--- src/rtl/uart_pkg.sv ---
`default_nettype none
// ============================================================================
// Module      : uart_pkg
// Description : Shared widths, defaults and drain FSM state type for the UART
//               transmit path.
// Revision    : 1.0 - initial release
// ============================================================================
package uart_pkg;

    localparam int UART_BYTE_W       = 8;
    localparam int TXQ_DEFAULT_DEPTH = 16;

    typedef enum logic [1:0] {
        IDLE = 2'd0,
        REQ  = 2'd1,
        WAIT = 2'd2
    } drain_state_t;

endpackage
`default_nettype wire

--- src/rtl/byte_fifo.sv ---
`default_nettype none
// ============================================================================
// Module      : byte_fifo
// Description : Synchronous byte FIFO with registered fill flags, sticky
//               overflow and optional dropped-byte counter
//               (UART_TXQ_OVF_CNT_EN).
// Revision    : 1.0 - initial release
// ============================================================================
module byte_fifo
    import uart_pkg::*;
#(
    parameter int DEPTH  = TXQ_DEFAULT_DEPTH,
    parameter int ADDR_W = 4
) (
    input  logic                   clk,
    input  logic                   rst,
    input  logic [UART_BYTE_W-1:0] wr_data,
    input  logic                   wr_en,
    input  logic                   pop,
    input  logic                   ovf_clr,
    output logic [UART_BYTE_W-1:0] rd_data,
    output logic                   full,
    output logic                   empty,
    output logic [ADDR_W:0]        count,
    output logic                   overflow,
    output logic [7:0]             ovf_cnt
);

    localparam logic [ADDR_W:0] c_depth = (ADDR_W+1)'(DEPTH);

    logic [UART_BYTE_W-1:0] r_mem [DEPTH];
    logic [ADDR_W-1:0]      r_wr_ptr;
    logic [ADDR_W-1:0]      r_rd_ptr;
    logic [ADDR_W:0]        r_count;
    logic [ADDR_W:0]        w_count_nxt;
    logic                   r_full;
    logic                   r_empty;
    logic                   r_overflow;
    logic                   w_push;
    logic                   w_drop;
    logic                   w_pop;

    // Full is judged on the registered count, so a same-cycle pop never rescues a write.
    assign w_push = wr_en && !r_full;
    assign w_drop = wr_en && r_full;
    assign w_pop  = pop && !r_empty;

    always_comb begin
        w_count_nxt = r_count;
        case ({w_push, w_pop})
            2'b10:   w_count_nxt = r_count + (ADDR_W+1)'(1);
            2'b01:   w_count_nxt = r_count - (ADDR_W+1)'(1);
            default: w_count_nxt = r_count;
        endcase
    end

    always_ff @(posedge clk) begin
        if (rst) begin
            r_wr_ptr   <= '0;
            r_rd_ptr   <= '0;
            r_count    <= '0;
            r_full     <= 1'b0;
            r_empty    <= 1'b1;
            r_overflow <= 1'b0;
        end else begin
            if (w_push) r_wr_ptr <= r_wr_ptr + ADDR_W'(1);
            if (w_pop)  r_rd_ptr <= r_rd_ptr + ADDR_W'(1);
            r_count <= w_count_nxt;
            r_full  <= (w_count_nxt == c_depth);
            r_empty <= (w_count_nxt == '0);
            if (w_drop)       r_overflow <= 1'b1;
            else if (ovf_clr) r_overflow <= 1'b0;
        end
    end

    // Storage needs no reset: pointers and count define which entries are valid.
    always_ff @(posedge clk) begin
        if (w_push) r_mem[r_wr_ptr] <= wr_data;
    end

`ifdef UART_TXQ_OVF_CNT_EN
    logic [7:0] r_ovf_cnt;

    always_ff @(posedge clk) begin
        if (rst) begin
            r_ovf_cnt <= 8'h00;
        end else if (w_drop) begin
            if (ovf_clr)                r_ovf_cnt <= 8'h01;
            else if (r_ovf_cnt != 8'hFF) r_ovf_cnt <= r_ovf_cnt + 8'h01;
        end else if (ovf_clr) begin
            r_ovf_cnt <= 8'h00;
        end
    end

    assign ovf_cnt = r_ovf_cnt;
`else
    assign ovf_cnt = 8'h00;
`endif

    assign rd_data  = r_mem[r_rd_ptr];
    assign full     = r_full;
    assign empty    = r_empty;
    assign count    = r_count;
    assign overflow = r_overflow;

endmodule
`default_nettype wire

--- src/rtl/uart_tx_queue.sv ---
`default_nettype none
// ============================================================================
// Module      : uart_tx_queue
// Description : Byte queue feeding a UART transmitter through a send/busy
//               handshake. Optional dropped-byte counter: UART_TXQ_OVF_CNT_EN.
// Revision    : 1.0 - initial release
// ============================================================================
module uart_tx_queue
    import uart_pkg::*;
#(
    parameter int DEPTH  = TXQ_DEFAULT_DEPTH,
    parameter int ADDR_W = 4
) (
    input  logic                   clk,
    input  logic                   rst,
    input  logic [UART_BYTE_W-1:0] wr_data,
    input  logic                   wr_en,
    output logic                   full,
    output logic                   empty,
    output logic [ADDR_W:0]        count,
    output logic                   overflow,
    input  logic                   ovf_clr,
    output logic [7:0]             ovf_cnt,
    output logic [UART_BYTE_W-1:0] tx_data,
    output logic                   tx_send,
    input  logic                   tx_busy
);

    drain_state_t           r_state;
    drain_state_t           w_state_nxt;
    logic                   w_pop;
    logic [UART_BYTE_W-1:0] w_rd_data;
    logic [UART_BYTE_W-1:0] r_tx_data;

    byte_fifo #(
        .DEPTH  (DEPTH),
        .ADDR_W (ADDR_W)
    ) u_fifo (
        .clk      (clk),
        .rst      (rst),
        .wr_data  (wr_data),
        .wr_en    (wr_en),
        .pop      (w_pop),
        .ovf_clr  (ovf_clr),
        .rd_data  (w_rd_data),
        .full     (full),
        .empty    (empty),
        .count    (count),
        .overflow (overflow),
        .ovf_cnt  (ovf_cnt)
    );

    always_ff @(posedge clk) begin
        if (rst) begin
            r_state   <= IDLE;
            r_tx_data <= '0;
        end else begin
            r_state <= w_state_nxt;
            if (w_pop) r_tx_data <= w_rd_data;
        end
    end

    // Send is held as a level in REQ; the transmitter only latches it while idle.
    always_comb begin
        w_state_nxt = r_state;
        w_pop       = 1'b0;
        case (r_state)
            IDLE: begin
                if (!empty && !tx_busy) begin
                    w_pop       = 1'b1;
                    w_state_nxt = REQ;
                end
            end
            REQ: begin
                if (tx_busy) w_state_nxt = WAIT;
            end
            WAIT: begin
                if (!tx_busy) w_state_nxt = IDLE;
            end
            default: w_state_nxt = IDLE;
        endcase
    end

    assign tx_send = (r_state == REQ);
    assign tx_data = r_tx_data;

endmodule
`default_nettype wire
--- config.mk ---
export PLATFORM = ihp-sg13g2
export DESIGN_NAME = uart_tx_queue
export DESIGN_NICKNAME = d
export VERILOG_FILES = /design/src/rtl/uart_pkg.sv /design/src/rtl/byte_fifo.sv /design/src/rtl/uart_tx_queue.sv
export SDC_FILE = /design/constraint.sdc
export NUM_CORES = 1
export LEC_CHECK = 0
export BUFFER_PORTS_ARGS = -buffer_cell sg13g2_buf_4
export CORE_ASPECT_RATIO = 0.6
export CORE_UTILIZATION = 49
export CTS_BUF_LIST = sg13g2_buf_16
export DETAILED_ROUTE_END_ITERATION = 12
export PLACE_DENSITY = 0.73
export RECOVER_POWER = 50
export SYNTH_ARGS = -nofsm -noshare
export SYNTH_HDL_FRONTEND = slang
export SYNTH_HIERARCHICAL = 1
export SYNTH_SLANG_ARGS = --single-unit
--- constraint.sdc ---
create_clock -name clk -period 1.45 [get_ports clk]
set_input_delay 0.145 -clock clk [delete_from_list [all_inputs] [get_ports clk]]
set_output_delay 0.145 -clock clk [all_outputs]
set_load 0.02 [all_outputs]
==> flow_summary.json, run 1 <==
{
  "status": "complete, but fails checks",
  "violations": "fanout limit",
  "vias_per_cell": 5.74,
  "numCtsBuffers": 49,
  "fill_cells": 1195,
  "rr_worst_depth": 7,
  "antennaDiodeCount": 0,
  "worstMarginPinSlew_ns": 0.432,
  "whs_path_depth": 2,
  "syn2layout_area_growth_pct": 26.4,
  "synthCells": 537,
  "combPwrFrac_pct": 5.1,
  "critPathSlowestCell": "dlygate4sd3_1",
  "final_hold_viol_count": 0,
  "r2r-end": "tx_data[5]",
  "power_mw": 13.8,
  "netSwitchingPower_mw": 2.20,
  "antenna_found_initial": 0,
  "yosysWarnings": 4,
  "clock.fmax_ghz": 0.748,
  "fin_skew_ns": 0.00625,
  "grt_use_metal3_pct": 13.8,
  "slew_viol_final": 0,
  "drive_gt1_share_pct": 11.0,
  "path_common_cell": "mux2_1",
  "cp_max_fo": 5,
  "grt_max_degree": 17,
  "fin_setup_tns_ns": 0,
  "first_pass_iters": 4,
  "startpoint_type": "input pin",
  "p_leak_nw": 738,
  "grt_util_metal2_pct": 17.9,
  "grt_pass1_wl_um": 35700,
  "cts_root_buffer": "buf_16",
  "drv_cap": 0,
  "ant_nets": 0,
  "p_seq_share_pct": 46.8,
  "start_util_pct": 50.6,
  "p_sw_share_pct": 15.9,
  "overflow": 0,
  "cts_buffer_depth": 3,
  "die_area_mm2": 0.0408,
  "cts.sinks": 158,
  "core_mm2": 0.0266,
  "postCtsSetupBuffers": 0,
  "clockPowerShare_pct": 48.2,
  "hp-start": "wr_data[4]",
  "cts.clk_slew.worst_paths_ns": 0.02,
  "hold_buffers": 1,
  "intPower_mw": 11.6,
  "synth.distinct_cells": 32,
  "path_buf_inv": 2,
  "avgSynthCellArea_um2": 25.1,
  "ir_worst_vdd_v": 0.00746,
  "die_w_um": 249,
  "cp_cell_sequence": "dlygate4sd3_1 > buf_4 > nor4_2 > nor2b_1 > nand3b_1 > mux2_1 > mux2_1",
  "required_ns": 1.62,
  "clock_latency_ns": 0.29,
  "p_per_area_mw_per_mm2": 811,
  "rsz0062_at_grt": "false",
  "cts_resized": 0,
  "dr_total_vias": 4446,
  "setup_viol": 0,
  "grt.total_usage_pct": 7.83,
  "synth_seq_cells": 158,
  "tritoncts": "built",
  "totalWireLength_um": 23300,
  "tap-cell-count": 0,
  "period_share_pct": 92.2,
  "drv_fanout": 1,
  "cp-end-kind": "flip-flop",
  "hold_path_end": "u_fifo/r_mem[10][4]",
  "htree_levels": 5,
  "grt_pass1_vias": 4950,
  "r2r_slack_ns": 0.11,
  "io_buffers": 29,
  "drcViolationCount": 0,
  "ys_seq_area_share_pct": 57.4,
  "critPathTopFamily": "simple AND/OR/NAND/NOR gates",
  "fin_crit_ns": 1.34,
  "crit_arrival_ns": 1.50,
  "dp_hpwl_um": 16700,
  "max_stage_delay_ns": 0.36,
  "nets": 787,
  "worstSetupPathType": "in -> reg",
  "routedWlPerCell_um": 30.2,
  "use_metal4_pct": 0,
  "die_h_um": 164,
  "rows": 33,
  "hold_path_class": "in -> reg",
  "io_pins": 38,
  "grt_busiest_layer": "Metal2",
  "drt_first_iter_violations": 162,
  "syn-cell-area_mm2": 0.0135,
  "place_congestion": 0.448,
  "slew_headroom_pct": 82.8
}
-- cells by family (layout without fill, tap and decap cells) --
logic type	after synthesis	count (layout)	synth area share [%]
other	3	166	0.161
buffers and inverters	69	143	4.96
XOR/XNOR	8	8	0.861
multiplexers	172	172	27.9
AO/OA/AOI/OAI	28	28	2.15
AND/OR/NAND/NOR	99	99	6.64
flip-flops	158	158	57.4
-- how the worst max path moves through the flow --
| stage | to | slack (ns) | start | depth (start not counted) |
|---|---|---|---|---|
| 2_1_floorplan | u_fifo/count[2] | 0.24 | u_fifo/empty | 7 |
| 3_3_place_gp | tx_data[3] | 0.14 | flip-flop | 7 |
| 3_5_place_dp | tx_data[6] | 0.11 | flip-flop | 7 |
| 4_1_cts | tx_data[6] | 0.10 | flip-flop | 7 |
| 5_1_grt | u_fifo/count[1] | 0.03 | tx_busy | 7 |
| 6_report | u_fifo/count[2] | 0.11 | tx_busy | 7 |
-- routing by layer --
metal   up-vias  part of all wire [%]  routed length, um
Metal5        -                     0                  0
Metal4        0                  0.85                198
Metal3       42                    49              11500
Metal2     2029                    50              11700
Metal1     2375                     -                  -
-- cells in the mapped netlist, drive strengths merged --
master,count,area (um^2)
mux4,32,1220
and3,2,25.4
or3,1,12.7
xnor2,5,72.6
nand4,1,10.9
or2,1,9.07
buf,64,642
a21oi,6,54.4
nand2b,4,41.7
tielo,1,7.26
o21ai,2,18.1
tiehi,2,14.5
and2,2,18.1
nand2,13,98.0
nand3b,4,50.8
nor3,10,90.7
mux2,140,2540
inv,5,27.2
a22oi,20,217
nor2,25,181
dfrbpq,158,7740
nor4,3,54.4
nand3,6,54.4
xor2,3,43.5
nor2b,27,249
-- power by group through the flow --
stage	clock network [mW]	registers (mW)	logic (mW)
after floorplan	0	6.47	0.550
after global placement	0	6.49	0.692
after detailed placement	0	6.51	0.709
after CTS	6.69	6.47	0.717
after global routing	6.91	6.49	0.764
final	6.66	6.46	0.700
-- registers in the layout, indices dropped and copies added, names as in the netlist, named ones only --
signal	cells
r_state	2
tx_data	8
u_fifo/count	5
u_fifo/empty	1
u_fifo/full	1
u_fifo/overflow	1
u_fifo/r_mem	128
u_fifo/r_rd_ptr	4
u_fifo/r_wr_ptr	4
-- cell usage in the layout, fill, tap and decap left out --
master,synthesis,routed
a21oi_1,6,6
a22oi_1,20,20
and2_1,2,2
and3_1,2,2
buf_1,33,54
buf_16,0,49
buf_2,12,16
buf_4,17,15
buf_8,2,1
dfrbpq_1,158,158
dlygate4sd3_1,0,1
inv_1,5,7
mux2_1,140,140
mux4_1,32,32
nand2_1,12,12
nand2_2,1,1
nand2b_1,3,3
nand2b_2,1,1
nand3_1,6,6
nand3b_1,4,4
nand4_1,1,1
nor2_1,25,25
nor2b_1,26,26
nor2b_2,1,1
nor3_1,10,10
nor4_1,1,2
nor4_2,2,1
o21ai_1,2,2
or2_1,1,1
or3_1,1,1
tiehi,2,158
tielo,1,8
xnor2_1,5,5
xor2_1,3,3
-- cell type report --
type	count	area [um^2]	area share (%)
flip-flops and latches	158	7740	45.4
clock buffers	49	2220	13.0
tie cells	166	1200	7.07
inverters	5	27.2	0.160
multi-input cells	307	5050	29.6
clock inverters	2	10.9	0.0638
repair buffers	87	795	4.66
-- stage by stage --
| step | instance area [um^2] | util (%) | setup WS [ns] | std cells | hold slack [ns] |
|---|---|---|---|---|---|
| 3_5_place_dp | 15000 | 56.2 | 0.105 | 722 | 0.299 |
| 3_3_place_gp | 15000 | 56.2 | 0.140 | 722 | 0.293 |
| 2_1_floorplan | 14700 | - | 0.243 | 700 | 0.206 |
| 4_1_cts | 17200 | 64.6 | 0.101 | 774 | 0.0387 |
| 5_1_grt | 17100 | 64.0 | 0.0252 | 774 | 0.0430 |
| 6_report | 17100 | 64.0 | 0.113 | 774 | 0.0584 |
Power figures use the tool's default switching activity.
==> run 2: changes to the inputs <==
CORE_MARGIN = 22   (was unset)
==> flow_summary.json, run 2 (synthesis gave the netlist of run 1 again) <==
{
  "status": "complete, but fails checks",
  "violations": "fanout limit",
  "ant_nets": 0,
  "max_stage_delay_ns": 0.37,
  "dp_hpwl_um": 17300,
  "antenna_found_initial": 0,
  "rr_worst_depth": 6,
  "cts.clk_slew.worst_paths_ns": 0.02,
  "hold_path_end": "u_fifo/r_mem[6][2]",
  "htree_levels": 5,
  "numCtsBuffers": 49,
  "worstMarginPinSlew_ns": 0.350,
  "rows": 33,
  "use_metal4_pct": 0.0405,
  "hp-start": "wr_data[2]",
  "die_h_um": 173,
  "whs_path_depth": 2,
  "die_area_mm2": 0.0446,
  "grt_pass1_wl_um": 37400,
  "cp_max_fo": 5,
  "path_buf_inv": 3,
  "r2r_slack_ns": 0.10,
  "drive_gt1_share_pct": 11.3,
  "largest_reg_flops": 128,
  "io_pins": 38,
  "overflow": 0,
  "ir_worst_vdd_v": 0.0245,
  "routedWlPerCell_um": 31.1,
  "cp-end-kind": "flip-flop",
  "slew_headroom_pct": 86.0,
  "r2r-end": "tx_data[4]",
  "grt_use_metal3_pct": 13.0,
  "worstSetupPathType": "in -> reg",
  "p_per_area_mw_per_mm2": 806,
  "required_ns": 1.59,
  "fin_skew_ns": 0.00565,
  "critPathTopFamily": "buffers and inverters",
  "fin_crit_ns": 1.35,
  "startpoint_type": "input pin",
  "grt_max_degree": 17,
  "cts_root_buffer": "buf_16",
  "io_buffers": 29,
  "hold_path_class": "in -> reg",
  "first_pass_iters": 4,
  "clock.fmax_ghz": 0.742,
  "fin_setup_tns_ns": 0,
  "cts_buffer_depth": 3,
  "start_util_pct": 50.5,
  "rsz0062_at_grt": "false",
  "crit_arrival_ns": 1.49,
  "place_congestion": 0.463,
  "top_register": "u_fifo/r_mem",
  "final_hold_viol_count": 0,
  "antennaDiodeCount": 0,
  "power_mw": 13.8,
  "drv_cap": 0,
  "grt_pass1_vias": 5069,
  "slew_viol_final": 0,
  "tap-cell-count": 0,
  "drcViolationCount": 0,
  "vias_per_cell": 5.90,
  "syn2layout_area_growth_pct": 27.1,
  "critPathSlowestCell": "dlygate4sd3_1",
  "tritoncts": "built",
  "nets": 791,
  "drv_fanout": 1,
  "core_mm2": 0.0267,
  "period_share_pct": 93.0,
  "clock_latency_ns": 0.29,
  "cp_cell_sequence": "dlygate4sd3_1 > buf_4 > nor4_2 > nor2b_2 > buf_1 > nand3_1 > xor2_1 > nor2_2",
  "grt_busiest_layer": "Metal2",
  "setup_viol": 0,
  "dr_total_vias": 4592,
  "grt_util_metal2_pct": 17.5,
  "totalWireLength_um": 24200,
  "drt_first_iter_violations": 188,
  "cts.sinks": 158,
  "grt.total_usage_pct": 7.50,
  "final_cell_mix": "dfrbpq_1, tiehi, mux2_1, buf_1, buf_16",
  "die_w_um": 258,
  "path_depth": 8,
  "p_leak_nw": 741
}
run 2: changes by cell type in the layout (fill, tap and decap cells not counted), sizes merged:
cell	change
dlygate4sd3	+2
buf	+2
run 2: repair_timing:
action	CTS	global route
cloned	0	0
setup buffers	0	0
endpoints found under the hold margin	2	0
hold buffers	3	0
gates resized for setup	1	4
setup endpoints to repair	2	3
run 2: where the power goes:
| group | switching [mW] | total [mW] | internal, mW |
|---|---|---|---|
| registers | 0.131 | 6.47 | 6.34 |
| logic | 0.331 | 0.726 | 0.395 |
| clock network | 1.73 | 6.62 | 4.89 |
run 2: layout make-up:
type,instances,area [um^2]
clock inverters,2,10.9
fillers,1176,9550
multi-input cells,307,5070
flip-flops and latches,158,7740
tie cells,166,1200
clock buffers,49,2220
repair buffers,91,876
inverters,5,27.2
run 2: worst max path at each step:
stage                            start         endpoint  slack, ns
after global routing           tx_busy        flip-flop      0.006
final                          tx_busy        flip-flop       0.10
after detailed placement    r_state[0]        flip-flop       0.01
after CTS                      tx_busy        flip-flop       0.01
after floorplan           u_fifo/empty  u_fifo/count[2]       0.24
after global placement      r_state[0]        flip-flop       0.05
run 2: routing by layer:
metal / routed length, um / part of all wire, %
Metal5: 50 / 0.21
Metal4: 218 / 0.90
Metal3: 11500 / 47
Metal2: 12400 / 51
run 2: through the flow:
| stage | hold slack [ns] | std cells | util (%) | instance area [um^2] | setup slack, ns |
|---|---|---|---|---|---|
| 2_1_floorplan | 0.206 | 700 | - | 14700 | 0.243 |
| 6_report | 0.0682 | 778 | 64.2 | 17200 | 0.102 |
| 3_3_place_gp | 0.293 | 724 | 56.2 | 15000 | 0.0495 |
| 5_1_grt | 0.0437 | 778 | 64.2 | 17200 | 0.00646 |
| 4_1_cts | 0.0407 | 778 | 64.7 | 17300 | 0.0118 |
| 3_5_place_dp | 0.305 | 724 | 56.2 | 15000 | 0.0145 |
==> run 3: changes to the inputs <==
ABC_AREA = 1   (was unset)
==> flow_summary.json, run 3 <==
{
  "cts.clk_slew.worst_paths_ns": 0.02,
  "avgSynthCellArea_um2": 15.5,
  "largest_reg_flops": 128,
  "cp-end-kind": "flip-flop",
  "fill_cells": 1342,
  "numCtsBuffers": 49,
  "die_w_um": 262,
  "place_congestion": 0.487,
  "tritoncts": "built",
  "slew_headroom_pct": 87.8,
  "yosysWarnings": 4,
  "clock.fmax_ghz": 0.710,
  "io_buffers": 29,
  "fin_skew_ns": 0.00725,
  "startpoint_type": "flip-flop",
  "syn2layout_area_growth_pct": 30.9,
  "vias_per_cell": 5.48,
  "cts_buffer_depth": 3,
  "worstMarginPinSlew_ns": 0.305,
  "io_pins": 38,
  "grt.total_usage_pct": 8.33,
  "status": "complete, but fails checks",
  "dr_total_vias": 6511,
  "htree_levels": 5,
  "cp_max_fo": 6,
  "synth.most_common_cell": "o21ai_1",
  "post-route-util_pct": 65.4,
  "first_pass_iters": 4,
  "yosys-top-cells-count": "o21ai_1, nand2_1, dfrbpq_1",
  "cts.sinks": 158,
  "grt_pass1_wl_um": 44200,
  "final_common_cell": "o21ai_1",
  "required_ns": 1.61,
  "dp_hpwl_um": 21800,
  "synth_top_area_share_pct": 55.4,
  "final_cell_mix": "o21ai_1, nand2_1, tiehi, dfrbpq_1, inv_1",
  "final_hold_viol_count": 0,
  "drive_gt1_share_pct": 13.0,
  "p_per_area_mw_per_mm2": 767,
  "period_share_pct": 97.1,
  "routedWlPerCell_um": 24.2,
  "crit_arrival_ns": 1.57,
  "nets": 1201,
  "totalWireLength_um": 28800,
  "synth_area_leaders": "dfrbpq_1, o21ai_1, nand2_1, nand3_1, a21oi_1",
  "drv_fanout": 1,
  "grt_pass1_vias": 6741,
  "die_area_mm2": 0.0458,
  "rows": 34,
  "core_mm2": 0.0279,
  "fin_crit_ns": 1.41,
  "synth.distinct_cells": 30,
  "synth_seq_cells": 158,
  "drcViolationCount": 0,
  "clock_latency_ns": 0.29,
  "die_h_um": 175,
  "top_register": "u_fifo/r_mem",
  "ys.flop_type": "dfrbpq_1",
  "setup_viol": 0,
  "power_mw": 14.0,
  "antennaDiodeCount": 0,
  "cts_root_buffer": "buf_16",
  "slew_viol_final": 0,
  "ir_worst_vdd_v": 0.0262,
  "drv_cap": 0,
  "syn-cell-area_mm2": 0.0140,
  "start_util_pct": 50.0,
  "worstSetupPathType": "reg -> reg",
  "p_leak_nw": 741,
  "violations": "fanout limit",
  "overflow": 0,
  "rsz0062_at_grt": "true",
  "synth_area_leader_cell": "dfrbpq_1",
  "synthCells": 903,
  "antenna_found_initial": 0,
  "drt_first_iter_violations": 321,
  "hold_path_class": "in -> reg",
  "grt_max_degree": 17,
  "ant_nets": 0,
  "tap-cell-count": 0,
  "ys_seq_area_share_pct": 55.4
}
==> run 3: changes by cell type in the layout (fill, tap and decap cells not counted), moves of 25 or more <==
cell / previous run / this run
a21oi_1: 6 / 61
inv_1: 7 / 84
mux2_1: 140 / 0
mux4_1: 32 / 0
nand2_1: 12 / 163
nand2b_1: 3 / 28
nand3_1: 6 / 78
o21ai_1: 2 / 176
==> run 3: report_power, final <==
group | total (mW) | switching, mW | internal, mW
combinational | 0.879 | 0.537 | 0.341
clock | 6.65 | 1.75 | 4.89
sequential | 6.50 | 0.135 | 6.37
==> run 3: kinds of logic after synthesis <==
logic type	synth area share, %
compound gates	15.7
xor+xnor	0.624
buf+inv	7.74
flops	55.4
other cells	0.156
simple gates	20.4
==> run 3: timing repair <==
item / 4_1_cts / 5_1_grt
gates resized for setup: 0 / 15
setup buffers: 0 / 8
endpoints found under the setup margin: 0 / 12
hold endpoints to repair: 1 / 0
hold buffers: 1 / 0
==> run 3: cell type report <==
class | count | area, um^2 | area share [%]
Clock inverter | 2 | 10.9 | 0.0596
Clock buffer | 49 | 2220 | 12.2
Timing Repair Buffer | 140 | 1480 | 8.07
Inverter | 87 | 494 | 2.70
Sequential cell | 158 | 7750 | 42.4
Multi-Input combinational cell | 586 | 5120 | 28.0
Tie cell | 166 | 1200 | 6.59
==> run 3: metal layers <==
metal,vias to the layer above,track usage [%],routed length [um]
Metal5,-,0,56
Metal4,12,0.0764,821
Metal3,161,15.6,14600
Metal2,2858,17.9,13300
Metal1,3480,-,-
==> run 3: final timing paths <==
path	end	from	cells after the start	slack (ns)
max	u_fifo/full	r_state[1]	16	0.04
min	u_fifo/overflow	rst	2	0.02
max reg2reg	u_fifo/full	r_state[1]	16	0.04
min reg2reg	u_fifo/r_mem[7][7]	u_fifo/r_mem[7][7]	2	0.29
==> run 3: per-stage QoR <==
stage               instance area, um^2  TNS, ns  hold WS, ns  cells  setup slack (ns)
floorplan                         15100        0        0.241   1066            0.0103
global placement                  15900        0        0.276   1128            0.0796
detailed placement                15900        0        0.279   1128            0.0332
CTS                               18200        0      0.00446   1180            0.0213
global route                      18300   -0.173      0.00263   1188           -0.0915
finish                            18300        0       0.0231   1188            0.0422
==> run 3: critical path, stage by stage (launching register included) <==
cell	delay, ns
dfrbpq_2	0.19
nor2_2	0.06
nand2_2	0.07
inv_2	0.04
inv_4	0.02
nor2_2	0.10
nand2_2	0.13
buf_1	0.11
buf_1	0.07
inv_1	0.04
nand2_1	0.07
nand2_2	0.05
nand2_2	0.05
nand3_1	0.06
nand2_2	0.06
nor2_2	0.05
nor2b_2	0.10
